--- config.mk ---
export PLATFORM = ihp-sg13g2
export DESIGN_NAME = ex_sequencer
export DESIGN_NICKNAME = d
export VERILOG_FILES = /design/src/rtl/sm83_pkg.sv /design/src/rtl/ex_seq_rom.sv /design/src/rtl/ex_sequencer.sv
export SDC_FILE = /design/constraint.sdc
export NUM_CORES = 1
export LEC_CHECK = 0
export ABC_AREA = 0
export BUFFER_PORTS_ARGS = -buffer_cell sg13g2_buf_4
export CORE_MARGIN = 20
export CORE_UTILIZATION = 35
export CTS_CLUSTER_DIAMETER = 150
export DETAILED_ROUTE_END_ITERATION = 16
export GPL_TIMING_DRIVEN = 0
export SLEW_MARGIN = 20
export SYNTH_ARGS = -nofsm -noshare
export SYNTH_HDL_FRONTEND = slang
export SYNTH_HIERARCHICAL = 1
export SYNTH_SLANG_ARGS = --single-unit
--- constraint.sdc ---
create_clock -name clk -period 1.5 [get_ports clk]
set_input_delay 0.075 -clock clk [delete_from_list [all_inputs] [get_ports clk]]
set_output_delay 0.075 -clock clk [all_outputs]
set_load 0.1 [all_outputs]
--- src/rtl/sm83_pkg.sv ---
// rtl/sm83_pkg.sv - shared SM83 execute-sequencer types and the op-to-sequence table.
package sm83_pkg;

    typedef enum logic [3:0] {
        CTL_NOP         = 4'd0,
        CTL_LD_R8_D8    = 4'd1,
        CTL_ALU_R8      = 4'd2,
        CTL_LD_HL_R8    = 4'd3,
        CTL_LD_A_A16    = 4'd4,
        CTL_LDPTR_A_A16 = 4'd5,
        CTL_LD_HL_D8    = 4'd6,
        CTL_JP_A16      = 4'd7,
        CTL_JP_CC_A16   = 4'd8,
        CTL_JR_CC_D8    = 4'd9,
        CTL_HALT        = 4'd10
    } ctl_op_t;

    typedef enum logic [3:0] {
        ALU_ADD, ALU_ADC, ALU_SUB, ALU_SBC, ALU_AND, ALU_XOR,
        ALU_OR, ALU_CP, ALU_INC, ALU_DEC, ALU_PASS
    } alu_op_t;

    typedef enum logic [3:0] {
        EX_IDLE, EX_MEM_TO_Z, EX_MEM_TO_W, EX_MEM_WZ_TO_Z, EX_ALU_R8, EX_ALU_LD1,
        EX_Z_TO_MEM, EX_R8_TO_MEM, EX_A_TO_WZ_MEM, EX_WZ_TO_PC, EX_HALT, EX_COND_CHK
    } ex_state_t;

    typedef enum logic [2:0] {
        ADDR_PC, ADDR_GP16, ADDR_WZ, ADDR_FF_C, ADDR_NONE
    } addr_sel_t;

    typedef struct packed {
        logic inc_pc;
        logic wz_to_pc;
        logic mem_to_z;
        logic mem_to_w;
        logic mem_to_ir;
        logic mem_to_r8;
        logic capture_alu_res;
        logic r8_to_alu_op1;
        logic update_flags;
        logic r8_to_mem;
        logic z_to_mem;
    } ctl_strobe_t;

    typedef struct packed {
        logic [4:0] len;
        logic [3:0] last_idx;
        ex_state_t  s0;
        ex_state_t  s1;
        ex_state_t  s2;
        ex_state_t  s3;
        ex_state_t  s4;
    } seq_def_t;

    function automatic seq_def_t seq_def(input ctl_op_t op);
        case (op)
            CTL_NOP:         seq_def = '{5'd1, 4'd0, EX_IDLE, EX_IDLE, EX_IDLE, EX_IDLE, EX_IDLE};
            CTL_LD_R8_D8:    seq_def = '{5'd2, 4'd1, EX_MEM_TO_Z, EX_ALU_LD1, EX_IDLE, EX_IDLE, EX_IDLE};
            CTL_ALU_R8:      seq_def = '{5'd1, 4'd0, EX_ALU_R8, EX_IDLE, EX_IDLE, EX_IDLE, EX_IDLE};
            CTL_LD_HL_R8:    seq_def = '{5'd2, 4'd1, EX_R8_TO_MEM, EX_IDLE, EX_IDLE, EX_IDLE, EX_IDLE};
            CTL_LD_A_A16:    seq_def = '{5'd4, 4'd3, EX_MEM_TO_Z, EX_MEM_TO_W, EX_MEM_WZ_TO_Z, EX_ALU_LD1, EX_IDLE};
            CTL_LDPTR_A_A16: seq_def = '{5'd4, 4'd3, EX_MEM_TO_Z, EX_MEM_TO_W, EX_A_TO_WZ_MEM, EX_IDLE, EX_IDLE};
            CTL_LD_HL_D8:    seq_def = '{5'd3, 4'd2, EX_MEM_TO_Z, EX_Z_TO_MEM, EX_IDLE, EX_IDLE, EX_IDLE};
            CTL_JP_A16:      seq_def = '{5'd4, 4'd3, EX_MEM_TO_Z, EX_MEM_TO_W, EX_WZ_TO_PC, EX_IDLE, EX_IDLE};
            CTL_JP_CC_A16:   seq_def = '{5'd5, 4'd4, EX_MEM_TO_Z, EX_MEM_TO_W, EX_COND_CHK, EX_WZ_TO_PC, EX_IDLE};
            CTL_JR_CC_D8:    seq_def = '{5'd4, 4'd3, EX_MEM_TO_Z, EX_COND_CHK, EX_ALU_R8, EX_IDLE, EX_IDLE};
            CTL_HALT:        seq_def = '{5'd1, 4'd0, EX_HALT, EX_IDLE, EX_IDLE, EX_IDLE, EX_IDLE};
            default:         seq_def = '{5'd1, 4'd0, EX_IDLE, EX_IDLE, EX_IDLE, EX_IDLE, EX_IDLE};
        endcase
    endfunction

    // Longest sequence over every op encoding, evaluated at elaboration.
    function automatic int longest_seq();
        int       m;
        seq_def_t d;
        m = 0;
        for (int i = 0; i < 16; i++) begin
            d = seq_def(ctl_op_t'(4'(i)));
            if (int'(d.len) > m) m = int'(d.len);
        end
        return m;
    endfunction

endpackage

--- src/rtl/ex_seq_rom.sv ---
// rtl/ex_seq_rom.sv - combinational op/step lookup returning the execute state and last step index.
module ex_seq_rom
    import sm83_pkg::*;
#(
    parameter int MAX_STEPS = 6,
    parameter int IDX_W     = $clog2(MAX_STEPS)
) (
    input  ctl_op_t          ctl_op,
    input  logic [IDX_W-1:0] step_idx,
    output ex_state_t        state,
    output logic [IDX_W-1:0] last_idx
);

    localparam int LONGEST = longest_seq();

    if (MAX_STEPS < 4 || MAX_STEPS > 16) begin : g_bad_range
        $error("ex_seq_rom: MAX_STEPS out of range 4..16");
    end
    if (LONGEST > MAX_STEPS) begin : g_too_long
        $error("ex_seq_rom: a sequence is longer than MAX_STEPS");
    end

    seq_def_t  d;
    ex_state_t pick;

    always_comb begin
        d = seq_def(ctl_op);
        case (int'(step_idx))
            0:       pick = d.s0;
            1:       pick = d.s1;
            2:       pick = d.s2;
            3:       pick = d.s3;
            4:       pick = d.s4;
            default: pick = EX_IDLE;
        endcase
        state    = (int'(step_idx) < int'(d.len)) ? pick : EX_IDLE;
        last_idx = IDX_W'(d.last_idx);
    end

endmodule

--- src/rtl/ex_sequencer.sv ---
// rtl/ex_sequencer.sv - execute step counter, halt/wake and strobe decode; SEQ_STALL_EN enables mem_wait stalls.
module ex_sequencer
    import sm83_pkg::*;
#(
    parameter int MAX_STEPS = 6,
    parameter int IDX_W     = $clog2(MAX_STEPS)
) (
    input  logic             clk,
    input  logic             rst_n,
    input  ctl_op_t          ctl_op,
    input  alu_op_t          decoded_alu_op,
    input  logic             cond_met,
    input  logic             mem_wait,
    input  logic             wake,
    output alu_op_t          alu_op,
    output ctl_strobe_t      strobes,
    output addr_sel_t        addr_sel,
    output logic [IDX_W-1:0] step_idx,
    output logic             last,
    output logic             halt
);

    // Only the ALU operand select survives a stall; everything else writes state.
    localparam ctl_strobe_t STALL_KEEP = '{r8_to_alu_op1: 1'b1, default: 1'b0};

    ex_state_t        state;
    logic [IDX_W-1:0] last_idx;
    ctl_strobe_t      dec_strobes;
    addr_sel_t        dec_addr;
    logic             cond_fail;
    logic             seq_last;
    logic             stall;

    ex_seq_rom #(.MAX_STEPS(MAX_STEPS), .IDX_W(IDX_W)) u_rom (
        .ctl_op   (ctl_op),
        .step_idx (step_idx),
        .state    (state),
        .last_idx (last_idx)
    );

`ifdef SEQ_STALL_EN
    assign stall = mem_wait;
`else
    logic unused_mem_wait;
    assign unused_mem_wait = mem_wait;
    assign stall           = 1'b0;
`endif

    assign alu_op = decoded_alu_op;

    always_comb begin
        dec_strobes = '0;
        dec_addr    = ADDR_PC;
        case (state)
            EX_MEM_TO_Z: begin
                dec_strobes.mem_to_z = 1'b1;
                dec_strobes.inc_pc   = 1'b1;
            end
            EX_MEM_TO_W: begin
                dec_strobes.mem_to_w = 1'b1;
                dec_strobes.inc_pc   = 1'b1;
            end
            EX_MEM_WZ_TO_Z: begin
                dec_strobes.mem_to_z = 1'b1;
                dec_addr             = ADDR_WZ;
            end
            EX_ALU_R8: begin
                dec_strobes.r8_to_alu_op1   = 1'b1;
                dec_strobes.capture_alu_res = 1'b1;
                dec_strobes.update_flags    = 1'b1;
            end
            EX_ALU_LD1:   dec_strobes.capture_alu_res = 1'b1;
            EX_Z_TO_MEM: begin
                dec_strobes.z_to_mem = 1'b1;
                dec_addr             = ADDR_GP16;
            end
            EX_R8_TO_MEM: begin
                dec_strobes.r8_to_mem = 1'b1;
                dec_addr              = ADDR_GP16;
            end
            EX_A_TO_WZ_MEM: begin
                dec_strobes.r8_to_mem = 1'b1;
                dec_addr              = ADDR_WZ;
            end
            EX_WZ_TO_PC: begin
                dec_strobes.wz_to_pc = 1'b1;
                dec_addr             = ADDR_NONE;
            end
            default: ;
        endcase
    end

    assign cond_fail = (state == EX_COND_CHK) && !cond_met;
    assign seq_last  = (step_idx >= last_idx) || cond_fail || (int'(step_idx) >= MAX_STEPS);

    always_comb begin
        strobes  = '0;
        addr_sel = ADDR_NONE;
        last     = 1'b0;
        if (!halt) begin
            strobes  = dec_strobes;
            addr_sel = dec_addr;
            last     = seq_last;
            if (seq_last) begin
                strobes.mem_to_ir = 1'b1;
                strobes.inc_pc    = 1'b1;
            end
            if (stall) strobes = strobes & STALL_KEEP;
        end
    end

    always_ff @(posedge clk or negedge rst_n) begin
        if (!rst_n) begin
            step_idx <= '0;
            halt     <= 1'b0;
        end else if (stall) begin
            step_idx <= step_idx;
            halt     <= halt;
        end else if (halt) begin
            step_idx <= '0;
            if (wake) halt <= 1'b0;
        end else begin
            step_idx <= seq_last ? '0 : step_idx + 1'b1;
            if (state == EX_HALT) halt <= 1'b1;
        end
    end

endmodule

## Yosys cells after proc, flatten, opt, wreduce, memory -nomap -nowiden

Memories as Yosys holds them, arrays and structs flattened.
Cells that the tools add are included.

- Flip-flop bits (word level): 4
- ROM bits: 336
- Input bits: 13
- Output and inout port bits: 23
- Memories kept: 1

Memory list:

| name | words | bits a word | read ports | clocked after Yosys merged registers in | wr ports | line | RTL |
|---|---|---|---|---|---|---|---|
| (no name shown) | 16 | 21 | 1 | 0 | 0 | sm83_pkg.sv:57 | `case (op)` |

- Add/sub/neg operators: 1
- Magnitude comparators: 3
- Eq/ne operators: 15
- Mux-type cells: 21
- Reduce and logical (&&, ||, !) cells: 11

Operators by type and width:

| cell | number |
|---|---|
| 4-bit one-hot mux with 5 select lines | 1 |
| 4-bit by 3-bit equality test with 1-bit output, second input constant | 4 |
| 4-bit equality test, second input constant | 4 |
| 1-bit 2-to-1 mux | 13 |
| 2-bit OR reduction | 6 |
| 11-bit 2-to-1 mux | 1 |
| 3-bit 2-to-1 mux | 3 |
| 3-bit one-hot mux with 3 select lines | 1 |
| 4-bit by 2-bit equality test with 1-bit output, second input constant | 2 |
| 3-bit by 2-bit equality test with 1-bit output, second input constant | 2 |
| 3-bit by 5-bit < comparator with 1-bit output | 1 |
| 4-bit by 1-bit equality test with 1-bit output, second input constant | 1 |
| 4-bit 2-to-1 mux | 1 |
| 3-bit by 1-bit adder with 3-bit output, second input constant | 1 |
| 3-bit by 1-bit equality test with 1-bit output, second input constant | 1 |
| 3-bit equality test, second input constant | 1 |
| 3-bit >= comparator | 1 |
| 3-bit >= comparator, second input constant | 1 |
| 3-bit logical NOT | 1 |
| 1-bit logical OR | 2 |
| 2-bit 2-to-1 mux | 1 |
| 1-bit logical AND | 1 |
| 1-bit logical NOT | 1 |

## Logic depth before layout (Yosys ltp)

Gate-level depths: netlist (run 1).

- Depth in word-level cells: 9
- Mapped depth: 10
- Depth with buffers taken out: 8

## By module

Netlist (run 1), hierarchy kept.

By module, submodules not included:

| module | instances | cells an instance | area each (um2) | seq. area each (um2) |
|---|---|---|---|---|
| ex_sequencer | 1 | 59 | 733.0 | 196.0 |
| ex_seq_rom | 1 | 60 | 684.0 | 0.0 |

## Worst setup path before layout (run 1)

OpenSTA, ideal clock, no wires.

- Path kind: reg-to-output
- Start: register step_idx[1]
- End: output strobes[3] in the netlist's numbering
- Data arrival time: 3,256 ps
- Required time: 1,425 ps
- Setup slack: -1,831 ps
- Stages on the path, launching flop included: 9
- Buffers on the path: 2
- Cells stage by stage: dfrbpq_1 > buf_16 > xnor2_1 > nor4_1 > o21ai_1 > nand3_1 > nor3_1 > and2_1 > buf_1

RTL lines:

| item | line | RTL |
|---|---|---|
| start: declaration | ex_sequencer.sv:18 | `output logic [IDX_W-1:0] step_idx,` |
| start signal: assignment | ex_sequencer.sv:117 | `step_idx <= step_idx;` |
| start signal: assignment | ex_sequencer.sv:123 | `step_idx <= seq_last ? '0 : step_idx + 1'b1;` |
| end: declaration | ex_sequencer.sv:16 | `output ctl_strobe_t strobes,` |

==> summary.txt, run 1 <==
Run status
  – Run status: finished with violations
  – Violations in the final reports: setup timing

Setup path
  – Launching element type of the critical path: flop
  – Kind of critical path: reg -> out
  – Crit path largest cell delay: 0.21 ns
  – Buffers & Inverters on Critical Path: 4
  – Cell breakdown of the critical path: buf_8 > buf_1 > nor2b_2 > a21o_1 > nand4_1 > nand3_1 > nand3b_1 > nor2_2 > a221oi_1 > buf_2 > o21ai_1 > buf_8
  – Critical path's most frequent cell: sg13g2_buf_8
  – Crit path from: step_idx[1]$_DFF_PN0_
  – Top cell family by delay on the critical path: simple AND/OR/NAND/NOR gates
  – Count of cells along the worst register-to-register path: 10
  – Worst flop-to-flop path endpoint: step_idx[0]$_DFF_PN0_
  – Required time of the critical path: 1.42 ns
  – Launch instance of the worst register-to-register path: step_idx[1]$_DFF_PN0_
  – Critical Path Sink Type: primary output
  – Worst EP arrival: 1.64 ns
  – Slowest cell on crit path: sg13g2_dfrbpq_2
  – Reg2Reg Setup Slack: 0.03 ns
  – Worst-path fanout max: 6

STA
  – Headroom to the max-slew limit: 91.85%
  – Post-layout minimum cycle time: 1.719 ns
  – Achievable clock frequency: 0.5818 GHz
  – Pins over their fanout limit: 0
  – Worst Clk Skew: 0.006676 ns
  – Final setup violation count: 13
  – RSZ-0062 raised after global routing: true
  – Final Hold Viols: 0
  – Worst Tran Pin Value: 0.2043 ns
  – Worst Setup Slack, final: -0.2189 ns
  – Final period utilization: 114.6%
  – Worst Hold Margin: 0.07920 ns
  – Final-report max-slew violation count: 0

Worst hold path
  – Hold path startpoint: wake
  – Endpoint with the worst hold slack: halt$_DFF_PN0_
  – Kind of path behind the tightest hold check: in -> reg
  – Hold path cells: 2

Clocking
  – CTS Hold Bufs: 0
  – Worst-skew pair later-pin latency: 0.14 ns
  – TritonCTS sink count: 4
  – H-tree depth reported by CTS: 1
  – Root Buffer Master: sg13g2_buf_2
  – Clock tree buffer depth: 2
  – Clock transition time at the flip-flop clock pins of the worst setup and hold paths: 0.04 ns
  – Clock tree from TritonCTS: built
  – Clock buffer count from CTS: 3

Cells and area
  – Finished Layout Cells: 189
  – Area growth from synthesis to layout: 74.26%
  – Number of antenna cells inserted: 0
  – Fraction of layout cells with a size suffix above 1: 44.44%
  – Post-layout net count: 203

Logic synthesis
  – Number of register bits inferred by synthesis: 4
  – Syn Inst Count: 119
  – Mapped cell area: 1417 um^2
  – Top cells by area in the synthesized netlist: sg13g2_dfrbpq_1 (14%), sg13g2_o21ai_1 (8.3%), sg13g2_buf_16 (6.4%)
  – Fraction of the yosys area taken by sequential cells: 13.83%
  – Net count after synthesis: 132
  – Post-synthesis cell type with the largest combined area: sg13g2_dfrbpq_1
  – Proportion of netlist area held by the largest area contributor: 13.83%
  – Post-Synthesis Mean Instance Area: 11.91 um^2
  – Distinct cell type count of the synthesized netlist: 31
  – Syn. warnings: 4

Routing
  – DRT antenna net count: 0
  – Detailed-route DRC error count: 0
  – Mean number of vias per cell: 5.968
  – Detailed-route wire length per cell: 24.69 um
  – Vias after detailed routing: 1128
  – Routed WL: 4666 um
  – DRT iter0 DRCs: 87
  – Count of TritonRoute iterations in the first routing pass: 4

Place
  – Port Buffers: 27
  – Gp weighted congestion: 0.5117
  – Placed Instances: 155
  – Final HPWL from detailed placement: 3098 um
  – Pre-CTS WS: -0.4225 ns

Power
  – Pwr per Cell Area: 676.3 nW/um^2
  – Cell leakage power: 114.1 nW
  – Peak supply drop: 6308 uV
  – Power after layout: 1.670 mW

GRT
  – First-pass GRT wire length: 6804 um
  – Remaining Overflow, GRT: 0
  – Fraction of Metal3 tracks used by global routing: 7.939%
  – Metal2 Track Usage GR: 15.25%
  – Via count of the first global-routing pass: 1007
  – Pin count of the biggest net entering global routing: 9
  – Antenna violations before repair: 0
  – GR Layer Usage Metal4: 0%
  – Global route hottest layer: Metal2
  – Overall track demand over capacity in global routing: 5.546%

Floorplan
  – Effective utilization at floorplan: 36.98%
  – FP Rows: 16
  – Area inside the core boundary: 3832 um^2
  – Num ports: 36
  – Die Span X: 103.6 um
  – Number of tapcells: 0
  – Die outline area: 10740 um^2
  – Y dimension of the die: 103.6 um

Run
  – Maximum capacitance violations: 0
==> cell usage after synthesis (all sizes together) <==
master,n
a21o,1
a21oi,4
a221oi,4
a22oi,1
and2,3
buf,14
dfrbpq,4
inv,11
nand2,7
nand2b,7
nand3,7
nand3b,3
nand4,4
nor2,8
nor2b,6
nor3,9
nor4,5
o21ai,13
or2,2
or3,2
tielo,1
xnor2,1
xor2,2
==> power by group <==
| group | switching, mW | total (mW) | internal, mW |
|---|---|---|---|
| Combinational | 0.807 | 1.38 | 0.577 |
| Clock | 0.0293 | 0.0759 | 0.0465 |
| Sequential | 0.0225 | 0.210 | 0.187 |
| Total | 0.859 | 1.67 | 0.811 |
==> state kept, by name, indices dropped and copies added (netlist names) <==
name      cells
step_idx      3
halt          1
==> stage by stage <==
| stage | utilization (%) | instance area [um^2] | TNS [ns] |
|---|---|---|---|
| 2_1_floorplan | - | 1504 | -5.225 |
| 3_3_place_gp | 49.48 | 1896 | -1.104 |
| 3_5_place_dp | 51.18 | 1961 | -4.255 |
| 4_1_cts | 60.80 | 2330 | -0.5647 |
| 5_1_grt | 64.44 | 2469 | -2.947 |
| 6_report | 64.44 | 2469 | -1.441 |
==> worst register-to-register path, stage delays in order (launching register included) <==
cell and delay, ns:
sg13g2_dfrbpq_2 0.21, sg13g2_buf_8 0.09, sg13g2_xnor2_1 0.10, sg13g2_nor4_2 0.06
sg13g2_o21ai_1 0.15, sg13g2_nand3_1 0.18, sg13g2_nand2b_2 0.17, sg13g2_buf_1 0.10
sg13g2_o21ai_1 0.13, sg13g2_a221oi_1 0.08, sg13g2_nor2b_1 0.09
==> layer usage <==
layer | vias to the layer above | wire length (um)
Metal5 | - | 0
Metal4 | 0 | 218
Metal3 | 49 | 1956
Metal2 | 527 | 2490
Metal1 | 552 | -
==> final cells by class <==
cell class | count | area (um^2)
Clock buffer | 4 | 34.47
Inverter | 11 | 85.28
Timing Repair Buffer | 67 | 923.5
Sequential cell | 4 | 201.4
Fill cell | 196 | 1363
Buffer | 13 | 217.7
Tie cell | 1 | 7.258
Multi-Input combinational cell | 89 | 999.7
==> kinds of logic after synthesis <==
group                     after synthesis  synth area share, %
AOI/OAI and AO/OA                      23                16.64
xor gates and xnor gates                3                3.073
and+or+nand+nor                        63                44.56
other                                   1               0.5122
DFF                                     4                13.83
buffers and inverters                  25                21.38
==> placed cells by master (no fill, tap or decap), types with 6 or more instances in the layout <==
cell / instances
sg13g2_nor2_1: 6
sg13g2_nand2_1: 6
sg13g2_buf_8: 20
sg13g2_buf_4: 13
sg13g2_inv_1: 7
sg13g2_buf_2: 17
sg13g2_buf_1: 31
sg13g2_nand3_1: 7
sg13g2_o21ai_1: 13
sg13g2_nor3_2: 6
==> worst max path at each step <==
| stage | to | slack, ns | cells after the start |
|---|---|---|---|
| 3_5_place_dp | strobes[6] | -0.42 | 12 |
| 3_3_place_gp | strobes[6] | -0.22 | 11 |
| 6_report | strobes[10] | -0.22 | 12 |
| 4_1_cts | strobes[10] | -0.10 | 10 |
| 2_1_floorplan | addr_sel[2] | -0.83 | 8 |
| 5_1_grt | strobes[10] | -0.32 | 12 |
==> repair_timing <==
item,4_1_cts,5_1_grt
resized for setup,29,13
pin swaps,21,17
endpoints found under the setup margin,18,17
setup buffers,22,11
Power figures use the tool's default switching activity.
==> run 2, diff against run 1 <==
- CTS_BUF_LIST: default -> sg13g2_buf_16
==> summary.txt, run 2 (synthesized netlist as in run 1, its figures left out) <==
Routing
  – Vias after detailed routing: 1118 (was 1128)
  – DRT iter0 DRCs: 85 (was 87)
  – Mean number of vias per cell: 6.011 (was 5.968)
  – Count of TritonRoute iterations in the first routing pass: 4 (unchanged)
  – Detailed-route DRC error count: 0 (unchanged)
  – Routed WL: 4435 um (was 4666 um)
  – DRT antenna net count: 0 (unchanged)
  – Detailed-route wire length per cell: 23.84 um (was 24.69 um)

STA
  – Achievable clock frequency: 0.6171 GHz (was 0.5818 GHz)
  – Worst Setup Slack, final: -0.1205 ns (was -0.2189 ns)
  – Post-layout minimum cycle time: 1.620 ns (was 1.719 ns)
  – Worst Clk Skew: 0.002056 ns (was 0.006676 ns)
  – Final total negative setup slack: -0.8020 ns (was -1.441 ns)
  – Headroom to the max-slew limit: 91.06% (was 91.85%)
  – Pins over their fanout limit: 0 (unchanged)
  – Final Hold Viols: 0 (unchanged)
  – RSZ-0062 raised after global routing: true (unchanged)
  – Final setup violation count: 12 (was 13)
  – Final period utilization: 108.0% (was 114.6%)
  – Final-report max-slew violation count: 0 (unchanged)
  – Worst Tran Pin Value: 0.2242 ns (was 0.2043 ns)

GRT
  – Via count of the first global-routing pass: 1055 (was 1007)
  – First-pass GRT wire length: 6890 um (was 6804 um)
  – Antenna violations before repair: 0 (unchanged)
  – Overall track demand over capacity in global routing: 5.712% (was 5.546%)
  – Remaining Overflow, GRT: 0 (unchanged)
  – Pin count of the biggest net entering global routing: 9 (unchanged)

Worst hold path
  – Hold path startpoint: wake (unchanged)
  – Hold path cells: 2 (unchanged)
  – Kind of path behind the tightest hold check: in -> reg (unchanged)
  – Endpoint with the worst hold slack: halt$_DFF_PN0_ (unchanged)

Floorplan
  – Y dimension of the die: 103.6 um (unchanged)
  – FP Rows: 16 (unchanged)
  – Num ports: 36 (unchanged)
  – Area inside the core boundary: 3832 um^2 (unchanged)
  – Die outline area: 10740 um^2 (unchanged)
  – Effective utilization at floorplan: 36.98% (unchanged)
  – Number of tapcells: 0 (unchanged)
  – Die Span X: 103.6 um (unchanged)

Clocking
  – Clock tree from TritonCTS: built (unchanged)
  – Clock transition time at the flip-flop clock pins of the worst setup and hold paths: 0.02 ns (was 0.04 ns)
  – H-tree depth reported by CTS: 1 (unchanged)
  – Clock buffer count from CTS: 3 (unchanged)
  – Root Buffer Master: sg13g2_buf_16 (was sg13g2_buf_2)
  – Worst-skew pair later-pin latency: 0.12 ns (was 0.14 ns)
  – CTS Hold Bufs: 0 (unchanged)
  – TritonCTS sink count: 4 (unchanged)
  – Clock tree buffer depth: 2 (unchanged)

Setup path
  – Buffers & Inverters on Critical Path: 7 (was 4)
  – Kind of critical path: reg -> out (unchanged)
  – Launch instance of the worst register-to-register path: step_idx[1]$_DFF_PN0_ (unchanged)
  – Slowest cell on crit path: sg13g2_dfrbpq_2 (unchanged)
  – Worst-path fanout max: 6 (unchanged)
  – Cell breakdown of the critical path: buf_8 > buf_2 > nor2b_2 > buf_2 > buf_1 > nand3_1 > nand3_1 > buf_2 > buf_1 > nor4_2 > or2_2 > buf_8 (was buf_8 > buf_1 > nor2b_2 > a21o_1 > nand4_1 > nand3_1 > nand3b_1 > nor2_2 > a221oi_1 > buf_2 > o21ai_1 > buf_8)
  – Top cell family by delay on the critical path: buffers and inverters (was simple AND/OR/NAND/NOR gates)
  – Critical path's most frequent cell: sg13g2_buf_2 (was sg13g2_buf_8)
  – Reg2Reg Setup Slack: 0.08 ns (was 0.03 ns)
  – Count of cells along the worst register-to-register path: 11 (was 10)
  – Launching element type of the critical path: flop (unchanged)
  – Required time of the critical path: 1.42 ns (about the same)
  – Worst EP arrival: 1.55 ns (was 1.64 ns)
  – Critical Path Sink Type: primary output (unchanged)
  – Worst flop-to-flop path endpoint: step_idx[0]$_DFF_PN0_ (unchanged)
  – Crit path largest cell delay: 0.20 ns (was 0.21 ns)

Cells and area
  – Fraction of layout cells with a size suffix above 1: 41.94% (was 44.44%)
  – Flip-flop count of the largest register, all copies and words added: 3 (unchanged)
  – Number of inserted filler cells in the final layout: 191 (was 196)
  – Number of antenna cells inserted: 0 (unchanged)
  – Register ranked first by flip-flop count: step_idx (unchanged)
  – Commonest cells after routing, fill and taps aside: sg13g2_buf_1 (31), sg13g2_buf_8 (18), sg13g2_o21ai_1 (13), sg13g2_buf_4 (13), sg13g2_buf_2 (12) (was sg13g2_buf_1 (31), sg13g2_buf_8 (20), sg13g2_buf_2 (17))
  – Total area of multi-input combinational cells: 988.8 um^2 (was 999.7 um^2)
  – Largest registers ranked by flip-flop count: step_idx: 3 flops, halt: 1 flops (unchanged)
  – Post-layout net count: 200 (was 203)
  – Area growth from synthesis to layout: 76.31% (was 74.26%)
  – FF/Latch Area: 201.4 um^2 (unchanged)
  – Leading cell type in the layout, fill and taps excluded: sg13g2_buf_1 (unchanged)

Power
  – Cell leakage power: 113.3 nW (was 114.1 nW)
  – Power after layout: 1.887 mW (was 1.670 mW)
  – Pwr per Cell Area: 755.4 nW/um^2 (was 676.3 nW/um^2)
  – Peak supply drop: 2969 uV (was 6308 uV)

Run status
  – Run status: finished with violations (unchanged)
  – Violations in the final reports: setup timing (unchanged)

Run
  – Maximum capacitance violations: 0 (unchanged)

Place
  – Gp weighted congestion: 0.5117 (unchanged)
  – Final HPWL from detailed placement: 3098 um (unchanged)
  – Port Buffers: 27 (unchanged)
==> run 2: worst max path at each step <==
| stage | start | end | slack (ns) | cells after the start |
|---|---|---|---|---|
| 2_1_floorplan | step_idx[1]$_DFF_PN0_ | addr_sel[2] | -0.83 | 8 |
| 4_1_cts | step_idx[1]$_DFF_PN0_ | strobes[10] | -0.09 | 10 |
| 5_1_grt | step_idx[1]$_DFF_PN0_ | strobes[10] | -0.21 | 10 |
| 3_5_place_dp | step_idx[1]$_DFF_PN0_ | strobes[6] | -0.42 | 12 |
| 6_report | step_idx[1]$_DFF_PN0_ | addr_sel[2] | -0.12 | 12 |
| 3_3_place_gp | step_idx[1]$_DFF_PN0_ | strobes[6] | -0.22 | 11 |
==> run 2: timing repair <==
| action | CTS | global route |
|---|---|---|
| resized for setup | 26 | 9 |
| hold endpoints to repair | 0 | 0 |
| endpoints found under the setup margin | 18 | 14 |
| pin swaps | 16 | 18 |
| setup buffers | 24 | 9 |
==> run 2: final cells by class <==
type	count	area share, %
repair buffers	65	36.46
inverters	11	3.050
multi-input cells	89	39.58
flip-flops and latches	4	8.061
clock inverters	1	0.2179
tie cells	1	0.2905
clock buffers	3	5.447
plain buffers	12	6.899
==> run 2: through the flow <==
step	cells	worst slack, ns	hold WS, ns	cell area [um^2]	utilization [%]
after global routing	186	-0.2094	0.1076	2498	65.20
after global placement	146	-0.2213	0.2316	1896	49.48
after detailed placement	155	-0.4225	0.2283	1961	51.18
after floorplan	119	-0.8303	0.1488	1504	-
final	186	-0.1205	0.1076	2498	65.20
after CTS	180	-0.08646	0.1047	2437	63.59
==> run 2: report_power, final <==
part | switching (mW) | internal, mW | total (mW)
clock network | 0.0624 | 0.292 | 0.354
logic | 0.783 | 0.539 | 1.32
registers | 0.0241 | 0.188 | 0.212
total | 0.869 | 1.02 | 1.89
==> run 2: worst reg2reg max path, delay by kind of cell, from the launching register on <==
kind / cells / stage delay, ns
compound gates: 2 / 0.26
flops: 1 / 0.19
simple gates: 5 / 0.54
buf+inv: 4 / 0.31
==> run 2: per-layer routing <==
layer	track usage (%)	vias up	routed length (um)
Metal4	0.09162	0	308
Metal5	0	-	0
Metal3	8.277	61	1904
Metal2	15.48	511	2222
Metal1	-	546	-
==> run 3, diff against run 2 <==
- ABC_CLOCK_PERIOD_IN_PS: default -> 1500
- CORE_AREA: default -> 20 20 83 86
- CORE_MARGIN: 20 -> default
- CORE_UTILIZATION: 35 -> default
- DIE_AREA: default -> 0 0 103 106
- MAX_ROUTING_LAYER: default -> Metal4
==> summary.txt, run 3 (synthesized netlist as in run 1, its figures left out) <==
Routing
  – Mean number of vias per cell: 5.878 (was 6.011)
  – DRT antenna net count: 0 (unchanged)
  – Detailed-route wire length per cell: 23.67 um (was 23.84 um)
  – Count of TritonRoute iterations in the first routing pass: 4 (unchanged)
  – DRT iter0 DRCs: 96 (was 85)
  – Routed WL: 4450 um (was 4435 um)
  – Vias after detailed routing: 1105 (was 1118)
  – Detailed-route DRC error count: 0 (unchanged)

Power
  – Peak supply drop: 4302 uV (was 2969 uV)
  – Pwr per Cell Area: 755.0 nW/um^2 (was 755.4 nW/um^2)
  – Cell leakage power: 110.3 nW (was 113.3 nW)

Run status
  – Violations in the final reports: setup timing (unchanged)
  – Run status: finished with violations (unchanged)

STA
  – Worst Setup Slack, final: -0.1094 ns (was -0.1205 ns)
  – Headroom to the max-slew limit: 90.94% (was 91.06%)
  – Final period utilization: 107.3% (was 108.0%)
  – Final Hold Viols: 0 (unchanged)
  – Worst Clk Skew: 0.001872 ns (was 0.002056 ns)
  – Achievable clock frequency: 0.6213 GHz (was 0.6171 GHz)
  – Pins over their fanout limit: 0 (unchanged)
  – RSZ-0062 raised after global routing: true (unchanged)
  – Post-layout minimum cycle time: 1.609 ns (was 1.620 ns)
  – Worst Tran Pin Value: 0.2273 ns (was 0.2242 ns)
  – Final setup violation count: 10 (was 12)
  – Final-report max-slew violation count: 0 (unchanged)

Cells and area
  – Largest registers ranked by flip-flop count: step_idx: 3 flops, halt: 1 flops (unchanged)
  – Area growth from synthesis to layout: 76.57% (was 76.31%)
  – Leading cell type in the layout, fill and taps excluded: sg13g2_buf_1 (unchanged)
  – Flip-flop count of the largest register, all copies and words added: 3 (unchanged)
  – Finished Layout Cells: 188 (was 186)
  – Post-layout net count: 202 (was 200)
  – Number of antenna cells inserted: 0 (unchanged)
  – Fraction of layout cells with a size suffix above 1: 41.49% (was 41.94%)
  – Register ranked first by flip-flop count: step_idx (unchanged)
  – Commonest cells after routing, fill and taps aside: sg13g2_buf_1 (34), sg13g2_buf_8 (19), sg13g2_buf_4 (14) (was sg13g2_buf_1 (31), sg13g2_buf_8 (18), sg13g2_o21ai_1 (13), sg13g2_buf_4 (13), sg13g2_buf_2 (12))
  – Area of all placed cells without fillers: 2502 um^2 (was 2498 um^2)

GRT
  – Remaining Overflow, GRT: 0 (unchanged)
  – Antenna violations before repair: 0 (unchanged)
  – First-pass GRT wire length: 6868 um (was 6890 um)
  – Pin count of the biggest net entering global routing: 9 (unchanged)
  – Overall track demand over capacity in global routing: 7.810% (was 5.712%)
  – Via count of the first global-routing pass: 1044 (was 1055)

Clocking
  – Clock buffer count from CTS: 3 (unchanged)
  – Clock transition time at the flip-flop clock pins of the worst setup and hold paths: 0.02 ns (about the same)
  – Clock tree from TritonCTS: built (unchanged)
  – CTS Hold Bufs: 0 (unchanged)
  – TritonCTS sink count: 4 (unchanged)
  – Worst-skew pair later-pin latency: 0.12 ns (about the same)
  – Root Buffer Master: sg13g2_buf_16 (unchanged)
  – H-tree depth reported by CTS: 1 (unchanged)
  – Clock tree buffer depth: 2 (unchanged)

Setup path
  – Required time of the critical path: 1.42 ns (about the same)
  – Critical path's most frequent cell: sg13g2_buf_8 (was sg13g2_buf_2)
  – Top cell family by delay on the critical path: simple AND/OR/NAND/NOR gates (was buffers and inverters)
  – Reg2Reg Setup Slack: 0.09 ns (was 0.08 ns)
  – Slowest cell on crit path: sg13g2_dfrbpq_2 (unchanged)
  – Critical Path Sink Type: primary output (unchanged)
  – Kind of critical path: reg -> out (unchanged)
  – Crit path largest cell delay: 0.19 ns (was 0.20 ns)
  – Worst EP arrival: 1.53 ns (was 1.55 ns)
  – Launching element type of the critical path: flop (unchanged)
  – Worst-path fanout max: 6 (unchanged)
  – Cell breakdown of the critical path: buf_8 > xnor2_1 > nor4_1 > o21ai_1 > nand3_1 > buf_2 > buf_1 > nor3_2 > and2_2 > buf_8 > buf_16 (was buf_8 > buf_2 > nor2b_2 > buf_2 > buf_1 > nand3_1 > nand3_1 > buf_2 > buf_1 > nor4_2 > or2_2 > buf_8)
  – Buffers & Inverters on Critical Path: 5 (was 7)

Floorplan
  – Num ports: 36 (unchanged)
  – Die outline area: 10920 um^2 (was 10740 um^2)
  – Effective utilization at floorplan: 37.55% (was 36.98%)
  – Number of tapcells: 0 (unchanged)
  – FP Rows: 16 (unchanged)
  – Area inside the core boundary: 3774 um^2 (was 3832 um^2)
  – Y dimension of the die: 106 um (was 103.6 um)
  – Die Span X: 103 um (was 103.6 um)

Worst hold path
  – Kind of path behind the tightest hold check: in -> reg (unchanged)

Place
  – Port Buffers: 27 (unchanged)
  – Placed Instances: 155 (unchanged)
  – Final HPWL from detailed placement: 2942 um (was 3098 um)
  – Gp weighted congestion: 0.6496 (was 0.5117)
  – Cell Area, Placed: 1961 um^2 (unchanged)

Run
  – Maximum capacitance violations: 0 (unchanged)
[run 3: changes by cell type in the layout (fill, tap and decap cells not counted), sizes merged]
cell,delta
buf,+2
[run 3: path summary, 6_finish.rpt]
path	startpoint	endpoint	cells past startpoint
setup / recovery	step_idx[1]$_DFF_PN0_	strobes[3]	11
hold / removal	wake	halt$_DFF_PN0_	2
setup reg to reg	step_idx[0]$_DFF_PN0_	step_idx[0]$_DFF_PN0_	10
hold reg to reg	halt$_DFF_PN0_	halt$_DFF_PN0_	2
max in group asynchronous	rst_n	step_idx[0]$_DFF_PN0_	1
min in group asynchronous	rst_n	step_idx[2]$_DFF_PN0_	1
[run 3: metrics by stage]
stage / total power, mW / TNS (ns) / utilization [%] / hold WS [ns] / setup WS [ns]
after floorplan: 1.066 / -5.225 / - / 0.1488 / -0.8303
after global placement: 1.281 / -1.088 / 50.24 / 0.2300 / -0.2209
after detailed placement: 1.305 / -4.238 / 51.97 / 0.2265 / -0.4280
after CTS: 1.765 / -0.06064 / 61.44 / 0.1072 / -0.03164
after global routing: 1.960 / -1.376 / 66.30 / 0.1077 / -0.1746
final: 1.889 / -0.5167 / 66.30 / 0.1055 / -0.1094
[run 3: report_power, final]
part           switching [mW]  total (mW)  internal [mW]
combinational           0.793        1.33          0.537
sequential             0.0187       0.206          0.188
clock                  0.0610       0.353          0.292
[run 3: final cells by class]
class                   count  area, um^2
tie cells                   1       7.258
multi-input cells          89       992.5
clock buffers               3       136.1
inverters                  11       79.83
clock inverters             1       5.443
repair buffers             67       907.2
fillers                   188        1272
plain buffers              12       172.4
flip-flops and latches      4       201.4
[run 3: routing by layer]
| metal | routed length [um] | vias to the layer above | GRT usage, % |
|---|---|---|---|
| Metal3 | 1840 | 42 | 7.637 |
| Metal2 | 2384 | 513 | 15.86 |
| Metal5 | 0 | - | - |
| Metal4 | 225 | 0 | 0 |
| Metal1 | - | 550 | - |
[run 3: what timing repair did]
item / 4_1_cts / 5_1_grt
setup buffers: 25 / 6
gates resized for setup: 18 / 19
pin swaps: 16 / 10
setup endpoints to repair: 18 / 14
